==> src/rtl/pb_job_dispatcher.sv <==
// Job FIFO feeding NUM_CH packet-builder channels round-robin. Tracks each channel through
// start/busy/irq, flags channels that never go busy, and merges completions into one irq.
module pb_job_dispatcher #(
  parameter  int NUM_CH  = 2,
  parameter  int DEPTH   = 4,
  parameter  int ADDR_W  = 32,
  parameter  int TIMEOUT = 15,
  localparam int DW      = 2*ADDR_W+17,
  localparam int CW      = $clog2(DEPTH)+1
) (
  input  logic                 clk,
  input  logic                 rst_n,
  input  logic                 job_valid,
  output logic                 job_ready,
  input  logic [DW-1:0]        job_desc,
  output logic [NUM_CH-1:0]    ch_start,
  output logic [NUM_CH*DW-1:0] ch_desc,
  input  logic [NUM_CH-1:0]    ch_busy,
  input  logic [NUM_CH-1:0]    ch_irq,
  output logic [NUM_CH-1:0]    irq_status,
  output logic [NUM_CH-1:0]    err_status,
  input  logic [NUM_CH-1:0]    irq_mask,
  input  logic [NUM_CH-1:0]    irq_clr,
  output logic                 irq,
  output logic [CW-1:0]        fifo_count,
  output logic                 idle
);
  localparam int AW   = $clog2(DEPTH);
  localparam int CH_W = (NUM_CH > 1) ? $clog2(NUM_CH) : 1;
  localparam logic [7:0] TMO_W = 8'(TIMEOUT);

  typedef enum logic [1:0] {S_IDLE, S_LAUNCH, S_WAIT, S_RUN} state_t;

  logic [DW-1:0]     mem [DEPTH];
  logic [AW-1:0]     wr_ptr, rd_ptr;
  logic              push, pop, fifo_nempty;
  logic [NUM_CH-1:0] ch_idle, dispatch, done_evt, err_evt;
  logic [NUM_CH-1:0] irq_st_nxt, err_st_nxt;
  logic [CH_W-1:0]   last_gnt, gnt_idx;
  logic              gnt_vld;
  int                rr_c;

  // ---------------- job FIFO (no bypass: a fresh push dispatches one edge later)
  assign job_ready   = fifo_count < CW'(DEPTH);
  assign push        = job_valid & job_ready;
  assign fifo_nempty = fifo_count != '0;
  assign pop         = fifo_nempty & (|ch_idle);

  always_ff @(posedge clk) begin
    if (push) mem[wr_ptr] <= job_desc;
  end

  always_ff @(posedge clk or negedge rst_n) begin
    if (!rst_n) begin
      wr_ptr     <= '0;
      rd_ptr     <= '0;
      fifo_count <= '0;
    end else begin
      if (push) wr_ptr <= wr_ptr + AW'(1);
      if (pop)  rd_ptr <= rd_ptr + AW'(1);
      case ({push, pop})
        2'b10:   fifo_count <= fifo_count + CW'(1);
        2'b01:   fifo_count <= fifo_count - CW'(1);
        default: fifo_count <= fifo_count;
      endcase
    end
  end

  // ---------------- round-robin: first idle channel after the last grant, wrapping
  always_comb begin
    gnt_vld = 1'b0;
    gnt_idx = last_gnt;
    rr_c    = 0;
    for (int k = 1; k <= NUM_CH; k++) begin
      rr_c = (int'(last_gnt) + k) % NUM_CH;
      if (!gnt_vld && ch_idle[CH_W'(rr_c)]) begin
        gnt_vld = 1'b1;
        gnt_idx = CH_W'(rr_c);
      end
    end
  end

  always_ff @(posedge clk or negedge rst_n) begin
    if (!rst_n)                last_gnt <= CH_W'(NUM_CH-1);
    else if (pop && gnt_vld)   last_gnt <= gnt_idx;
  end

  // ---------------- per-channel launch / wait-busy / run tracking
  for (genvar i = 0; i < NUM_CH; i++) begin : g_ch
    state_t        state, state_nxt;
    logic [7:0]    wait_cnt;
    logic [DW-1:0] desc_q;
    logic          tmo;

    assign dispatch[i] = pop & (gnt_idx == CH_W'(i));
    // Fires on the TIMEOUT-th busy-less WAIT cycle.
    assign tmo = (wait_cnt + 8'd1) == TMO_W;

    always_ff @(posedge clk or negedge rst_n) begin
      if (!rst_n) state <= S_IDLE;
      else        state <= state_nxt;
    end

    always_ff @(posedge clk or negedge rst_n) begin
      if (!rst_n)                                            wait_cnt <= '0;
      else if (state == S_LAUNCH)                            wait_cnt <= '0;
      else if (state == S_WAIT && !ch_busy[i] && !ch_irq[i]) wait_cnt <= wait_cnt + 8'd1;
    end

    always_ff @(posedge clk or negedge rst_n) begin
      if (!rst_n)           desc_q <= '0;
      else if (dispatch[i]) desc_q <= mem[rd_ptr];
    end

    always_comb begin
      state_nxt = state;
      case (state)
        S_IDLE:   if (dispatch[i]) state_nxt = S_LAUNCH;
        S_LAUNCH: state_nxt = S_WAIT;
        S_WAIT: begin
          if (ch_irq[i])       state_nxt = S_IDLE;
          else if (ch_busy[i]) state_nxt = S_RUN;
          else if (tmo)        state_nxt = S_IDLE;
        end
        S_RUN:    if (ch_irq[i]) state_nxt = S_IDLE;
        default:  state_nxt = S_IDLE;
      endcase
    end

    // A fast channel may complete while still in WAIT; that wins over busy/timeout.
    always_comb begin
      ch_idle[i]  = (state == S_IDLE);
      ch_start[i] = (state == S_LAUNCH);
      done_evt[i] = ((state == S_WAIT) || (state == S_RUN)) && ch_irq[i];
      err_evt[i]  = (state == S_WAIT) && !ch_irq[i] && !ch_busy[i] && tmo;
    end

    assign ch_desc[i*DW +: DW] = desc_q;
  end

  // ---------------- sticky status, set wins over a coincident clear
  assign irq_st_nxt = (irq_status & ~irq_clr) | done_evt;
  assign err_st_nxt = (err_status & ~irq_clr) | err_evt;

  always_ff @(posedge clk or negedge rst_n) begin
    if (!rst_n) begin
      irq_status <= '0;
      err_status <= '0;
      irq        <= 1'b0;
    end else begin
      irq_status <= irq_st_nxt;
      err_status <= err_st_nxt;
      irq        <= (|(irq_st_nxt & irq_mask)) | (|err_st_nxt);
    end
  end

  assign idle = !fifo_nempty && (&ch_idle);

endmodule

==> config.mk <==
export PLATFORM = ihp-sg13g2
export DESIGN_NAME = pb_job_dispatcher
export DESIGN_NICKNAME = d
export VERILOG_FILES = /design/src/rtl/pb_job_dispatcher.sv
export SDC_FILE = /design/constraint.sdc
export NUM_CORES = 1
export LEC_CHECK = 0
export ABC_CLOCK_PERIOD_IN_PS = 1300
export BUFFER_PORTS_ARGS = -buffer_cell sg13g2_buf_2
export CAP_MARGIN = 20
export CORE_MARGIN = 20
export CORE_UTILIZATION = 35
export CTS_CLUSTER_SIZE = 5
export DETAILED_ROUTE_END_ITERATION = 10
export GPL_TIMING_DRIVEN = 0
export PLACE_DENSITY_LB_ADDON = 0.05
export SLEW_MARGIN = 20
export SYNTH_ARGS = -nofsm -noshare
export SYNTH_HDL_FRONTEND = slang
export SYNTH_SLANG_ARGS = --single-unit
==> constraint.sdc <==
create_clock -name clk -period 1.3 [get_ports clk]
set_clock_uncertainty 0.15 [all_clocks]
set_input_delay 0 -clock clk [delete_from_list [all_inputs] [get_ports clk]]
set_output_delay 0 -clock clk [all_outputs]
set_load 0.005 [all_outputs]
# Word-level counts from Yosys, hierarchy flattened
# Memory sizes are Yosys's and may differ from the RTL's.
# Index checks and enable logic that the tools add are counted.
[op_classes]
n_addsub = 8
magnitude_cmp = 3
eq_ne = 16
muxes = 27
n_bitwise = 12
reduce_logical = 35
[op_table]
columns = ["operator", "count"]
rows = [
  ["$mux W8", 4],
  ["$mux W2", 10],
  ["$add A8 B1 Y8 const B", 2],
  ["$eq A8 B4 Y1 const B", 2],
  ["$pmux W2 S4", 2],
  ["$logic_and A1 B1 Y1", 15],
  ["$eq A2 B2 Y1 const B", 5],
  ["$mux W1", 10],
  ["$ne A4 B4 Y1 const B", 2],
  ["$and A2 B2 Y2", 3],
  ["$eq A2 B1 Y1 const B", 3],
  ["$logic_not A1 Y1", 6],
  ["$lt A1 B3 Y1 const B", 2],
  ["$pmux W3 S2", 1],
  ["$reduce_and A3 Y1", 2],
  ["$reduce_bool A2 Y1", 3],
  ["$reduce_or A2 Y1", 3],
  ["$add A2 B1 Y2 const B", 2],
  ["$and A1 B1 Y1", 4],
  ["$logic_not A2 Y1", 2],
  ["$ne A2 B1 Y1 const B", 2],
  ["$ne A2 B2 Y1 const B", 2],
  ["$or A2 B2 Y2", 2],
  ["$add A3 B1 Y3 const B", 1],
  ["other kinds (9)", 11],
]
[word_totals]
ff_bits = 195
ramBits = 324
output_inout_bits = 174
wordCells = 115
mem_count = 1
[memory_table]
columns = ["memory", "depth", "word_bits", "read_ports", "rd_clocked_by_memory_dff", "write_ports", "line_no", "rtl"]
rows = [
  ["mem", 4, 81, 1, 0, 1, "34", "logic [DW-1:0] mem [DEPTH];"],
]

# Depth between registers and ports, before layout
# Gate-level depths: netlist (run 1).
[depth]
word_depth = 12
ltp_mapped = 10
ltp_nobuf = 4

# Least setup slack after synthesis (run 1)
# Ideal clock, no wire load.
[synth_timing]
kind = "reg2reg"
startpoint = "reg g_ch[0].state[1]"
endpoint = "reg g_ch[0].desc_q[42] (read register of mem)"
setup_time_ns = 0.122
arrival_time_ns = 1.061
path_slack_ns = -0.033
path_stages_with_launch = 10
path_buffers = 5
period_less_slack_ns = 1.333
path_cell_list = "dfrbpq_1 -> buf_8 -> or2_1 -> buf_4 -> xor2_1 -> nand2b_2 -> buf_4 -> buf_16 -> buf_16 -> mux2_1"
[synth_via]
elab_chain_len = 9
word_cells_on_any_way = 14
cone_classes = "7 x mux; 3 x bitwise; 4 x reduce/logical"
[synth_lines]
columns = ["element", "line_no", "rtl"]
rows = [
  ["start, declared", "90", "state_t state, state_nxt;"],
  ["start signal, assigned", "101", "else state <= state_nxt;"],
  ["$logic_not A2 Y1 *", "132", "ch_idle[i] = (state == S_IDLE);"],
  ["$mux W1 (implied by the code) (2 in a row)", "76", "if (!gnt_vld && ch_idle[CH_W'(rr_c)]) begin"],
  ["$mux W1", "76", ""],
  ["$logic_not A1 Y1", "76", ""],
  ["$logic_and A1 B1 Y1", "76", ""],
  ["$mux W1", "76", ""],
  ["$not A1 Y1", "95", "assign dispatch[i] = pop & (gnt_idx == CH_W'(i));"],
  ["$and A1 B1 Y1 *", "95", ""],
  ["end, declared", "92", "logic [DW-1:0] desc_q;"],
]
# Every way passes the cells marked *; elsewhere a longest branch is shown, timed or not. The select of a mux whose other input is x is not followed.
# A chain may end at the register's enable or synchronous reset.

# Worst setup path in the final report (run 1)
[layout_timing]
startpoint = "reg g_ch[1].state[1]"
endpoint = "reg g_ch[1].desc_q[51] (read register of mem)"
[layout_via]
elab_chain_len = 4
[layout_lines]
columns = ["element", "line_no", "rtl"]
rows = [
  ["start, declared", "90", ""],
  ["start signal, assigned", "101", ""],
  ["$logic_not A2 Y1", "132", ""],
  ["$reduce_or A2 Y1", "47", "assign pop = fifo_nempty & (|ch_idle);"],
  ["$and A1 B1 Y1", "47", ""],
  ["$and A1 B1 Y1", "95", ""],
  ["end, declared", "92", ""],
]
# Every way passes these cells.

==> flow_summary.rst, run 1 <==
.. list-table::
   :header-rows: 1

   * - Metric
     - Value
   * - Setup repair after global routing missed its margin
     - yes
   * - Detailed-route vias per instance
     - 5.59
   * - Die ar.
     - 145,000 sq um
   * - Flip-flop and latch count after synthesis
     - 519
   * - Worst EP arrival
     - 1.49 ns
   * - Ratio of final minimum period to clock period
     - 108%
   * - Max-capacitance violation count
     - 0
   * - Final Hold Violating Endpoints
     - 0
   * - Metal3 layer wire length in the routed design
     - 41.4 mm
   * - Area fraction in and, or, nand and nor cells after synthesis
     - 2.23%
   * - Number of global-route vias before repair
     - 15,000
   * - H-tree levels
     - 4
   * - Per-instance average area after synthesis
     - 30.5 sq um
   * - Starting DRC count in detailed routing
     - 414
   * - Remaining routing DRC violations
     - 0
   * - Post-synthesis cell area
     - 40,700 sq um
   * - Cell occurring most often along the worst timing path
     - buf_16
   * - Violated checks
     - fanout limit, setup timing
   * - Prevailing post-synth register cell
     - dfrbpq_1
   * - Required time at the endpoint of the critical path
     - 1.38 ns
   * - Peak supply drop
     - 20,200 uV
   * - Utilization after layout
     - 51.5%
   * - Critical path cell sequence
     - or2_1, buf_8, a21oi_2, nand2_2, buf_16, buf_16, buf_16, buf_16, mux2_1
   * - Cell types occupying the most area after synthesis
     - dfrbpq_1 62%, mux2_1 22%, mux4_1 7.6%
   * - Drt wl/cell
     - 37.5 um
   * - Post-synthesis xor/xnor area fraction
     - 0.571%
   * - Vertical extent of the die
     - 381 um
   * - Antenna Diode Count
     - 0
   * - Final Max Tran Viols
     - 0
   * - Length of routed wiring on Metal2
     - 45.2 mm
   * - Cell area after placement
     - 46,200 sq um
   * - Global-route wire length before repair
     - 126 mm
   * - Area share of the largest cell type after synthesis
     - 62.5%
   * - FP Rows
     - 89
   * - Finish-stage setup viols
     - 251
   * - TritonCTS clock tree
     - done
   * - Placer Congestion
     - 0.511
   * - Maximum net fanout on the critical path
     - 8
   * - Num ports
     - 266
   * - Critical path buffers and inverters
     - 5
   * - Horiz. Die Dim
     - 381 um
   * - Clock-pin slew reported for the worst setup and hold paths after clock tree synthesis
     - 0.02 ns
   * - Outcome
     - finished, violations left
   * - Maximum buffer depth of the clock tree
     - 3
   * - Via total after detailed routing
     - 13,000
   * - Worst R2R Setup Slack
     - -0.11 ns
   * - TritonCTS Buffers
     - 121
   * - Highest metal layer with signal wires
     - Metal5
   * - Final critical path time including I/O delays and setup
     - 1.41 ns
   * - Synthesis Warnings
     - 1
   * - Final Routed Wirelength
     - 87.1 mm
   * - Leakage dissipation
     - 4.12 uW
   * - Dominant combinational cell family by area after synthesis
     - multiplexers
   * - Slowest stage delay, CP
     - 0.19 ns
   * - I/O Buffers
     - 264
   * - Clock latency reported for the late side of the worst-skew pair
     - 0.34 ns
   * - Layout Nets
     - 2,409
   * - Count of nets left with antenna violations after detail routing
     - 0
   * - Number of tap cells inserted
     - 0
   * - Sort of element at the end of the critical path
     - flop
   * - Relative slew slack
     - 87.8%
   * - Setup Crit Path Kind
     - flop to flop
   * - Synth area leader
     - dfrbpq_1
   * - Share of layout cells above drive strength 1
     - 26.6%
   * - Number of distinct standard cells referenced by the synthesized netlist
     - 35
   * - Post-route setup slack
     - -0.107 ns
   * - Tightest Pin Transition
     - 0.305 ns
   * - Initial Utilization
     - 35.5%
   * - Tot GR Track Use
     - 7.84%
   * - Core region area
     - 114,000 sq um
   * - Portion of the post-synthesis area used by sequential elements
     - 62.5%
   * - Sink Count
     - 519
   * - Fmax
     - 0.710 GHz
   * - Slowest cell on the critical path
     - dfrbpq_2
   * - Total iterations of the first detailed-routing run
     - 4
   * - Cell Pwr Density
     - 1400 nW/um^2
   * - Antenna violations before repair
     - 1
   * - Metal4 wire len
     - 429 um
   * - Final standard cell area without fillers
     - 58,900 sq um
   * - Hold WC Path Type
     - primary input to asynchronous set/reset pin
   * - Detailed placement HPWL
     - 64.2 mm
   * - Signed area change from the synthesized netlist to the final layout
     - 44.9%
   * - Compound-Gate Fraction of Synth Area
     - 0.397%
   * - Maximum number of pins on one net before global-route repair
     - 17
   * - Cell at the root of the clock tree
     - buf_16
   * - Share of synthesized area spent on multiplexers
     - 29.5%
   * - Delay-heaviest family, CP
     - buffers and inverters
   * - Sum of overflow across all layers after global routing
     - 0
   * - Startpoint Class
     - flop
   * - Pins over their fanout limit
     - 1
   * - Number of instances in the synthesized netlist
     - 1,335
==> sequential cells by signal (all words and copies together) (netlist names) <==
signal         count
mem              324
g_ch.desc_q      162
g_ch.wait_cnt     16
g_ch.state         4
fifo_count         3
err_status         2
irq_status         2
rd_ptr             2
wr_ptr             2
irq                1
last_gnt           1
==> power by group <==
group | total, uW | switching (uW) | internal [uW]
Clock | 20200 | 5830 | 14300
Sequential | 34900 | 2440 | 32400
Combinational | 27700 | 9070 | 18700
Total | 82800 | 17300 | 65400
==> worst paths after layout <==
path                                                      from                              to  depth (start not counted)
worst min register to register  g_ch[0].desc_q[34]$_DFFE_PN0P_  g_ch[0].desc_q[34]$_DFFE_PN0P_                          1
worst min-delay path                                     rst_n           rd_ptr[1]$_DFFE_PN0P_                          2
max in group asynchronous                                rst_n  g_ch[0].desc_q[60]$_DFFE_PN0P_                          6
worst max-delay path              g_ch[1].state[1]$_DFFE_PN0P_  g_ch[1].desc_q[51]$_DFFE_PN0P_                          9
min in group clk                                   irq_mask[1]                   irq$_DFF_PN0_                          4
worst max register to register    g_ch[1].state[1]$_DFFE_PN0P_  g_ch[1].desc_q[51]$_DFFE_PN0P_                          9
==> logic make-up after synthesis <==
group | count (synthesis)
multiplexers | 573
flip-flops | 519
buffers and inverters | 116
AND/OR/NAND/NOR | 94
AO/OA/AOI/OAI | 16
XOR/XNOR | 16
other | 1
==> cell type report <==
type	count	area, sq um
sequential	519	25400
buffer	75	2040
multi-input combinational	699	13300
tie	324	2350
clock inverter	1	5.44
clock buffer	129	5850
timing repair buffer	563	9840
inverter	14	81.6
fill	5846	55500
==> Yosys cell counts (all sizes together) (6+ instances only) <==
library cell,instances
dfrbpq,519
mux2,492
buf,102
mux4,81
nor2,21
nand2,15
inv,14
o21ai,12
xnor2,9
nand4,8
nor2b,7
xor2,7
nand3,6
==> per-stage QoR <==
step / hold WS [ns] / setup TNS, ns / worst slack [ns] / instances / power [uW]
after floorplan: -0.0530 / -1.76 / -0.0252 / 1658 / 49700
after global placement: 0.0285 / -387.19 / -1.74 / 1922 / 56000
after detailed placement: 0.0320 / -269.47 / -1.05 / 2029 / 57100
after CTS: 0.00655 / -35.39 / -0.216 / 2318 / 83500
after global routing: 0.0156 / -46.39 / -0.219 / 2324 / 86200
final: 0.0629 / -8.78 / -0.107 / 2324 / 82800
==> routing by layer <==
layer / GRT usage, % / vias to the layer above
Metal3: 13.8 / 33
Metal4: 0 / 2
Metal2: 17.9 / 5902
Metal1: - / 7065
Metal5: 0 / -
==> layout by cell type, fill, tap and decap left out, types with 3 or more instances in the layout <==
cell and n:
dlygate4sd3_1 92, o21ai_1 12, buf_1 76, buf_16 262, and2_1 5, nand3b_1 4, nand2b_1 4, nand4_1 8
nor2_2 3, xor2_1 7, tiehi 324, inv_1 14, nor2b_1 7, mux2_1 492, or2_1 5, dfrbpq_1 513
nor3_2 4, mux4_1 81, xnor2_1 9, nand2_1 12, buf_8 47, buf_4 9, dfrbpq_2 6, nand3_1 6
nor2_1 18, buf_2 281, and4_1 4, nand2_2 3, and3_1 3
==> what timing repair did <==
item	CTS	global route
setup endpoints to repair	497	476
gates resized for setup	384	77
cloned	0	0
hold endpoints to repair	351	0
setup buffers	77	35
pin swaps	7	12
hold buffers	94	0
Power figures use the tool's default switching activity.
==> run 2, diff against run 1 <==
--- a/config.mk
+++ b/config.mk
@@ -5,9 +5,11 @@
 export SDC_FILE = /design/constraint.sdc
 export NUM_CORES = 1
 export LEC_CHECK = 0
-export ABC_CLOCK_PERIOD_IN_PS = 1300
+export ABC_CLOCK_PERIOD_IN_PS = 1800
 export BUFFER_PORTS_ARGS = -buffer_cell sg13g2_buf_2
 export CAP_MARGIN = 20
+export CELL_PAD_IN_SITES_DETAIL_PLACEMENT = 0
+export CELL_PAD_IN_SITES_GLOBAL_PLACEMENT = 2
 export CORE_MARGIN = 20
 export CORE_UTILIZATION = 35
 export CTS_CLUSTER_SIZE = 5
==> constraint.sdc (replaced) <==
create_clock -name clk -period 1.8 [get_ports clk]
set_clock_uncertainty 0.15 [all_clocks]
set_input_delay 0 -clock clk [delete_from_list [all_inputs] [get_ports clk]]
set_output_delay 0 -clock clk [all_outputs]
set_load 0.005 [all_outputs]
==> flow_summary.rst, run 2 (synthesized netlist as in run 1, its figures left out) <==
.. list-table::
   :header-rows: 1

   * - Metric
     - Value
   * - Outcome
     - finished, violations left
   * - Violated checks
     - fanout limit
   * - Hold WC Path Type
     - primary input to flop
   * - Delay-heaviest family, CP
     - buffers and inverters
   * - Signed area change from the synthesized netlist to the final layout
     - 32.4%
   * - Maximum buffer depth of the clock tree
     - 3 (unchanged)
   * - Drt wl/cell
     - 37.2 um (-0.77%)
   * - Vertical extent of the die
     - 381 um (unchanged)
   * - Largest register FFs
     - 324 (unchanged)
   * - Total iterations of the first detailed-routing run
     - 4 (unchanged)
   * - Cell at the root of the clock tree
     - buf_16
   * - Leakage dissipation
     - 4.28 uW (+3.8%)
   * - Highest-count cells in the layout ignoring fill and taps
     - 519 x dfrbpq_1, 492 x mux2_1, 327 x buf_2, 324 x tiehi, 144 x buf_16
   * - Final Max Tran Viols
     - 0 (unchanged)
   * - Pins over their fanout limit
     - 1 (unchanged)
   * - Largest registers in the final layout
     - mem x324, g_ch.desc_q x162, g_ch.wait_cnt x16
   * - Critical path cell sequence
     - buf_1, buf_1, buf_1, mux4_1, mux2_1
   * - Global-route wire length before repair
     - 122 mm (-3.1%)
   * - Sum of overflow across all layers after global routing
     - 0 (unchanged)
   * - Final Routed Wirelength
     - 83.9 mm (-3.6%)
   * - I/O Buffers
     - 264 (unchanged)
   * - Startpoint Class
     - flop
   * - Fmax
     - 0.598 GHz (-16%)
   * - Cell occurring most often along the worst timing path
     - buf_1
   * - Antenna violations before repair
     - 0 (-1)
   * - Peak supply drop
     - 14,200 uV (-30%)
   * - Required time at the endpoint of the critical path
     - 1.88 ns (+0.50 ns)
   * - FP Rows
     - 89 (unchanged)
   * - Reg-to-reg critical path endpoint
     - g_ch[1].desc_q[38]$_DFFE_PN0P_
   * - Hold path start
     - irq_mask[0]
   * - Detailed placement HPWL
     - 62.5 mm (-2.6%)
   * - Horiz. Die Dim
     - 381 um (unchanged)
   * - Clock-pin slew reported for the worst setup and hold paths after clock tree synthesis
     - 0.02 ns (about the same)
   * - TritonCTS clock tree
     - done
   * - Setup repair after global routing missed its margin
     - no
   * - Relative slew slack
     - 81.5% (-6.3 points)
   * - Slowest cell on the critical path
     - buf_1
   * - Placer Congestion
     - 0.509 (-0.47%)
   * - Worst R2R Setup Slack
     - 0.13 ns (+0.23 ns)
   * - Initial Utilization
     - 35.5% (unchanged)
   * - Cell Count Post-Placement
     - 2,028 (-0.049%)
   * - Utilization after layout
     - 47.0% (-4.4 points)
   * - Number of global-route vias before repair
     - 14,800 (-1.1%)
   * - Sink Count
     - 519 (unchanged)
   * - Worst EP arrival
     - 1.75 ns (+0.26 ns)
   * - Finish-stage setup viols
     - 0 (-100%)
   * - Sort of element at the end of the critical path
     - flop
   * - Core region area
     - 114,000 sq um (unchanged)
   * - Cell Pwr Density
     - 1030 nW/um^2 (-27%)
   * - Num ports
     - 266 (unchanged)
   * - Detailed-route vias per instance
     - 5.65 (+0.97%)
   * - Clock latency reported for the late side of the worst-skew pair
     - 0.35 ns (about the same)
   * - Most flops, register
     - mem
   * - Setup Crit Path Kind
     - flop to flop
   * - Share of layout cells above drive strength 1
     - 23.7% (-3.0 points)
   * - Worst Hold Path Cells
     - 4
   * - Max-capacitance violation count
     - 0 (unchanged)
   * - Via total after detailed routing
     - 12,800 (-1.9%)
   * - Final Non-Filler Cells
     - 2,257 (-2.9%)
   * - Count of nets left with antenna violations after detail routing
     - 0 (unchanged)
   * - Final critical path time including I/O delays and setup
     - 1.67 ns (+0.266 ns)
   * - Cell count of the worst reg-to-reg path
     - 5 (-4)
   * - Crit Reg-Reg Startpoint
     - rd_ptr[0]$_DFFE_PN0P_
   * - Final Hold Violating Endpoints
     - 0 (unchanged)
   * - TritonCTS Buffers
     - 121 (unchanged)
   * - Critical path buffers and inverters
     - 3 (-2)
   * - Antenna Diode Count
     - 0 (unchanged)
   * - Crit. path cell count
     - 5 (-4)
   * - Maximum number of pins on one net before global-route repair
     - 17 (unchanged)
   * - Slowest stage delay, CP
     - 0.42 ns (+0.23 ns)
   * - Ratio of final minimum period to clock period
     - 92.9% (-15 points)
   * - Hold path endpoint
     - irq$_DFF_PN0_
   * - Remaining routing DRC violations
     - 0 (unchanged)
   * - Die ar.
     - 145,000 sq um (unchanged)
   * - Most common cell after layout, fill and taps aside
     - dfrbpq_1
   * - Layout Nets
     - 2,342 (-2.8%)
   * - Tightest Pin Transition
     - 0.464 ns (+0.159 ns)
   * - Starting DRC count in detailed routing
     - 391 (-5.6%)
   * - Number of tap cells inserted
     - 0 (unchanged)
   * - Maximum net fanout on the critical path
     - 8 (unchanged)
   * - Number of fill cells
     - 6,182 (+5.7%)
   * - H-tree levels
     - 4 (unchanged)
   * - Tot GR Track Use
     - 7.58% (-0.26 points)
## run 2: changes by cell type in the layout (fill, tap and decap cells not counted), sizes merged
cell / previous run / this run
buf: 675 / 604
dlygate4sd3: 92 / 96
## run 2: final cells by class
type,count,area (sq um),area share [%]
Multi-Input combinational cell,699,13300,24.7
Sequential cell,519,25400,47.2
Timing Repair Buffer,469,4950,9.19
Clock inverter,1,5.44,0.0101
Clock buffer,129,5850,10.9
Inverter,14,76.2,0.141
Tie cell,324,2350,4.37
Buffer,102,1890,3.50
## run 2: timing repair
| action | 4_1_cts | 5_1_grt |
|---|---|---|
| hold buffers | 97 | 0 |
| pin swaps | 1 | 2 |
| endpoints found under the hold margin | 351 | 0 |
| setup buffers | 1 | 2 |
| gates resized for setup | 47 | 32 |
| endpoints found under the setup margin | 266 | 346 |
## run 2: stage by stage
| stage | area, sq um | hold slack, ns | worst slack [ns] | setup TNS, ns | power [uW] |
|---|---|---|---|---|---|
| 3_3_place_gp | 45400 | 0.0328 | -1.27 | -213.77 | 40400 |
| 6_report | 53900 | 0.0785 | 0.127 | 0 | 55500 |
| 5_1_grt | 53900 | 0.0294 | 0.00271 | 0 | 58000 |
| 4_1_cts | 53800 | 0.0137 | 0.00441 | 0 | 56100 |
| 3_5_place_dp | 46200 | 0.0304 | -0.447 | -47.49 | 41100 |
| 2_1_floorplan | 43000 | -0.0530 | 0.467 | 0 | 35800 |
## run 2: layer usage
layer   GRT usage, %  vias up  wire [um]
Metal1             -     6905          -
Metal2          17.6     5812      44100
Metal3          13.1       33      39700
Metal4        0.0145        0        134
Metal5             0        -          0
## run 2: worst max-delay path by stage
stage	start	endpoint	slack, ns
final	rd_ptr[0]$_DFFE_PN0P_	g_ch[1].desc_q[38]$_DFFE_PN0P_	0.13
after global routing	fifo_count[0]$_DFFE_PN0P_	g_ch[0].desc_q[17]$_DFFE_PN0P_	0.003
after CTS	fifo_count[2]$_DFFE_PN0P_	mem[3][72]$_DFFE_PP_	0.004
after detailed placement	rd_ptr[0]$_DFFE_PN0P_	g_ch[1].desc_q[18]$_DFFE_PN0P_	-0.45
after global placement	rst_n	g_ch[1].desc_q[11]$_DFFE_PN0P_	-1.27
after floorplan	g_ch[0].state[1]$_DFFE_PN0P_	g_ch[0].desc_q[42]$_DFFE_PN0P_	0.47
## run 2: power breakdown
part           internal [uW]  switching (uW)
clock                  10400            4210
sequential             23400            1740
combinational           9960            5780
## run 2: worst reg2reg max path, delay by kind of cell, from the launching register on
kind     cells  stage delay [ns]
flops        1             0.17
mux          2             0.53
buf+inv      3             0.71
==> run 3, diff against run 2 <==
--- a/config.mk
+++ b/config.mk
@@ -5,7 +5,7 @@
 export SDC_FILE = /design/constraint.sdc
 export NUM_CORES = 1
 export LEC_CHECK = 0
-export ABC_CLOCK_PERIOD_IN_PS = 1800
+export ABC_CLOCK_PERIOD_IN_PS = 1900
 export BUFFER_PORTS_ARGS = -buffer_cell sg13g2_buf_2
 export CAP_MARGIN = 20
 export CELL_PAD_IN_SITES_DETAIL_PLACEMENT = 0
@@ -15,6 +15,7 @@
 export CTS_CLUSTER_SIZE = 5
 export DETAILED_ROUTE_END_ITERATION = 10
 export GPL_TIMING_DRIVEN = 0
+export HOLD_SLACK_MARGIN = 0.02
 export PLACE_DENSITY_LB_ADDON = 0.05
 export SLEW_MARGIN = 20
 export SYNTH_ARGS = -nofsm -noshare
==> constraint.sdc (replaced) <==
create_clock -name clk -period 1.9 [get_ports clk]
set_clock_uncertainty 0.15 [all_clocks]
set_input_delay 0 -clock clk [delete_from_list [all_inputs] [get_ports clk]]
set_output_delay 0 -clock clk [all_outputs]
set_load 0.005 [all_outputs]
==> flow_summary.rst, run 3 (synthesized netlist as in run 1, its figures left out) <==
.. list-table::
   :header-rows: 1

   * - Metric
     - Value
   * - Sort of element at the end of the critical path
     - flop
   * - Horiz. Die Dim
     - 381 um (unchanged)
   * - I/O Buffers
     - 264 (unchanged)
   * - Detailed-route vias per instance
     - 5.64 (-0.11%)
   * - Largest registers in the final layout
     - mem x324, g_ch.desc_q x162, g_ch.wait_cnt x16
   * - Number of global-route vias before repair
     - 14,900 (+0.047%)
   * - Clock-pin slew reported for the worst setup and hold paths after clock tree synthesis
     - 0.02 ns (about the same)
   * - Metal4 wire len
     - 126 um (-6.0%)
   * - Share of layout cells above drive strength 1
     - 22.8% (-0.81 points)
   * - Drt wl/cell
     - 37.1 um (-0.31%)
   * - Cell at the root of the clock tree
     - buf_16
   * - Vertical extent of the die
     - 381 um (unchanged)
   * - Die ar.
     - 145,000 sq um (unchanged)
   * - Number of fill cells
     - 6,181 (-0.016%)
   * - Sink Count
     - 519 (unchanged)
   * - Cell Count Post-Placement
     - 2,028 (unchanged)
   * - Fmax
     - 0.538 GHz
   * - Sum of overflow across all layers after global routing
     - 0 (unchanged)
   * - Utilization after layout
     - 47.0% (about the same)
   * - Layout Nets
     - 2,348 (+0.26%)
   * - Number of tap cells inserted
     - 0 (unchanged)
   * - Starting DRC count in detailed routing
     - 390 (-0.26%)
   * - Length of routed wiring on Metal2
     - 44.0 mm (-0.17%)
   * - Pins over their fanout limit
     - 1 (unchanged)
   * - Final critical path time including I/O delays and setup
     - 1.86 ns
   * - Antenna violations before repair
     - 0 (unchanged)
   * - Via total after detailed routing
     - 12,800 (+0.16%)
   * - Final Max Tran Viols
     - 0 (unchanged)
   * - Detailed placement HPWL
     - 62.5 mm (unchanged)
   * - Max-capacitance violation count
     - 0 (unchanged)
   * - Tightest Pin Transition
     - 0.465 ns (+0.00185 ns)
   * - Largest register FFs
     - 324 (unchanged)
   * - Maximum buffer depth of the clock tree
     - 3 (unchanged)
   * - Tot GR Track Use
     - 7.58% (about the same)
   * - Maximum number of pins on one net before global-route repair
     - 17 (unchanged)
   * - Final Hold Violating Endpoints
     - 0 (unchanged)
   * - Most flops, register
     - mem
   * - Worst R2R Setup Slack
     - 0.13 ns (about the same)
   * - Maximum net fanout on the critical path
     - 2 (-6)
   * - Placer Congestion
     - 0.509 (unchanged)
   * - Finish-stage setup viols
     - 0 (unchanged)
   * - Total iterations of the first detailed-routing run
     - 4 (unchanged)
   * - Setup Crit Path Kind
     - primary input to flop
   * - Antenna Diode Count
     - 0 (unchanged)
   * - Core region area
     - 114,000 sq um (unchanged)
   * - Ratio of final minimum period to clock period
     - 97.8%
   * - Relative slew slack
     - 81.4% (about the same)
   * - Cell Pwr Density
     - 974 nW/um^2 (-5.4%)
   * - Setup repair after global routing missed its margin
     - no
   * - Final Total Pwr
     - 52,400 uW (-5.5%)
   * - FP Rows
     - 89 (unchanged)
   * - Final Routed Wirelength
     - 83.9 mm (about the same)
   * - Remaining routing DRC violations
     - 0 (unchanged)
   * - H-tree levels
     - 4 (unchanged)
   * - Count of nets left with antenna violations after detail routing
     - 0 (unchanged)
   * - Hold Worst Slack
     - 0.0806 ns (+0.00208 ns)
   * - Global-route wire length before repair
     - 122 mm (unchanged)
   * - Worst EP arrival
     - 1.93 ns (+0.18 ns)
   * - Num ports
     - 266 (unchanged)
   * - Metal3 layer wire length in the routed design
     - 39.8 mm (+0.12%)
   * - Required time at the endpoint of the critical path
     - 1.97 ns (+0.09 ns)
   * - Peak supply drop
     - 13,300 uV (-5.9%)
   * - Highest-count cells in the layout ignoring fill and taps
     - 519 x dfrbpq_1, 492 x mux2_1, 324 x tiehi, 322 x buf_2, 144 x buf_16
   * - Final Non-Filler Cells
     - 2,263 (+0.27%)
   * - Violated checks
     - fanout limit
   * - Startpoint Class
     - primary input
   * - Signed area change from the synthesized netlist to the final layout
     - 32.3% (about the same)
   * - Most common cell after layout, fill and taps aside
     - dfrbpq_1
   * - Leakage dissipation
     - 4.28 uW (about the same)
   * - Hold WC Path Type
     - primary input to flop
   * - TritonCTS Buffers
     - 121 (unchanged)
   * - Clock latency reported for the late side of the worst-skew pair
     - 0.35 ns (about the same)
   * - Outcome
     - finished, violations left
   * - Initial Utilization
     - 35.5% (unchanged)
   * - TritonCTS clock tree
     - done
[run 3: path summary, 6_finish.rpt]
| kind | start | cells past startpoint | end |
|---|---|---|---|
| worst min register to register | err_status[0]$_DFF_PN0_ | 2 | err_status[0]$_DFF_PN0_ |
| max in group asynchronous | rst_n | 6 | g_ch[1].wait_cnt[5]$_DFFE_PN0P_ |
| min in group asynchronous | rst_n | 3 | g_ch[1].desc_q[42]$_DFFE_PN0P_ |
| worst min-delay path | irq_clr[0] | 4 | err_status[0]$_DFF_PN0_ |
| worst max register to register | rd_ptr[0]$_DFFE_PN0P_ | 7 | g_ch[1].desc_q[59]$_DFFE_PN0P_ |
| worst max-delay path | irq_clr[0] | 8 | irq$_DFF_PN0_ |
[run 3: through the flow]
step	area, sq um	setup WS, ns	setup TNS (ns)
global route	53800	0.00258	0
global placement	45400	-1.17	-194.27
CTS	53800	0.00173	0
floorplan	43000	0.567	0
detailed placement	46200	-0.347	-27.36
finish	53800	0.0426	0
[run 3: cell type report]
cell class | instances | area, sq um | share of cell area, %
multi-input combinational | 699 | 13300 | 24.7
inverter | 14 | 76.2 | 0.142
sequential | 519 | 25400 | 47.2
clock buffer | 129 | 5850 | 10.9
timing repair buffer | 475 | 4950 | 9.19
buffer | 102 | 1860 | 3.46
tie | 324 | 2350 | 4.37
clock inverter | 1 | 5.44 | 0.0101
[run 3: per-layer routing]
| metal | vias up | share of wire [%] | track usage (%) |
|---|---|---|---|
| Metal5 | - | 0 | 0 |
| Metal4 | 0 | 0.15 | 0.0145 |
| Metal3 | 26 | 47 | 13.1 |
| Metal2 | 5826 | 52 | 17.6 |
| Metal1 | 6918 | - | - |
[run 3: worst max-delay path, cell delays in order]
cell	delay, ns
dlygate4sd3_1	0.35
buf_2	0.08
dlygate4sd3_1	0.37
o21ai_1	0.07
dlygate4sd3_1	0.41
a221oi_1	0.15
dlygate4sd3_1	0.40
nand4_1	0.10
[run 3: repair_timing]
item                                   in CTS  in global routing
gates resized for setup                    22                 25
endpoints found under the hold margin     351                  0
hold buffers                              102                  0
setup buffers                               1                  2
setup endpoints to repair                 128                235
pin swaps                                   1                  0
[run 3: where the power goes]
group,switching (uW),internal (uW)
Combinational,5450,9330
Sequential,1650,22200
Clock,3990,9810
Total,11100,41300
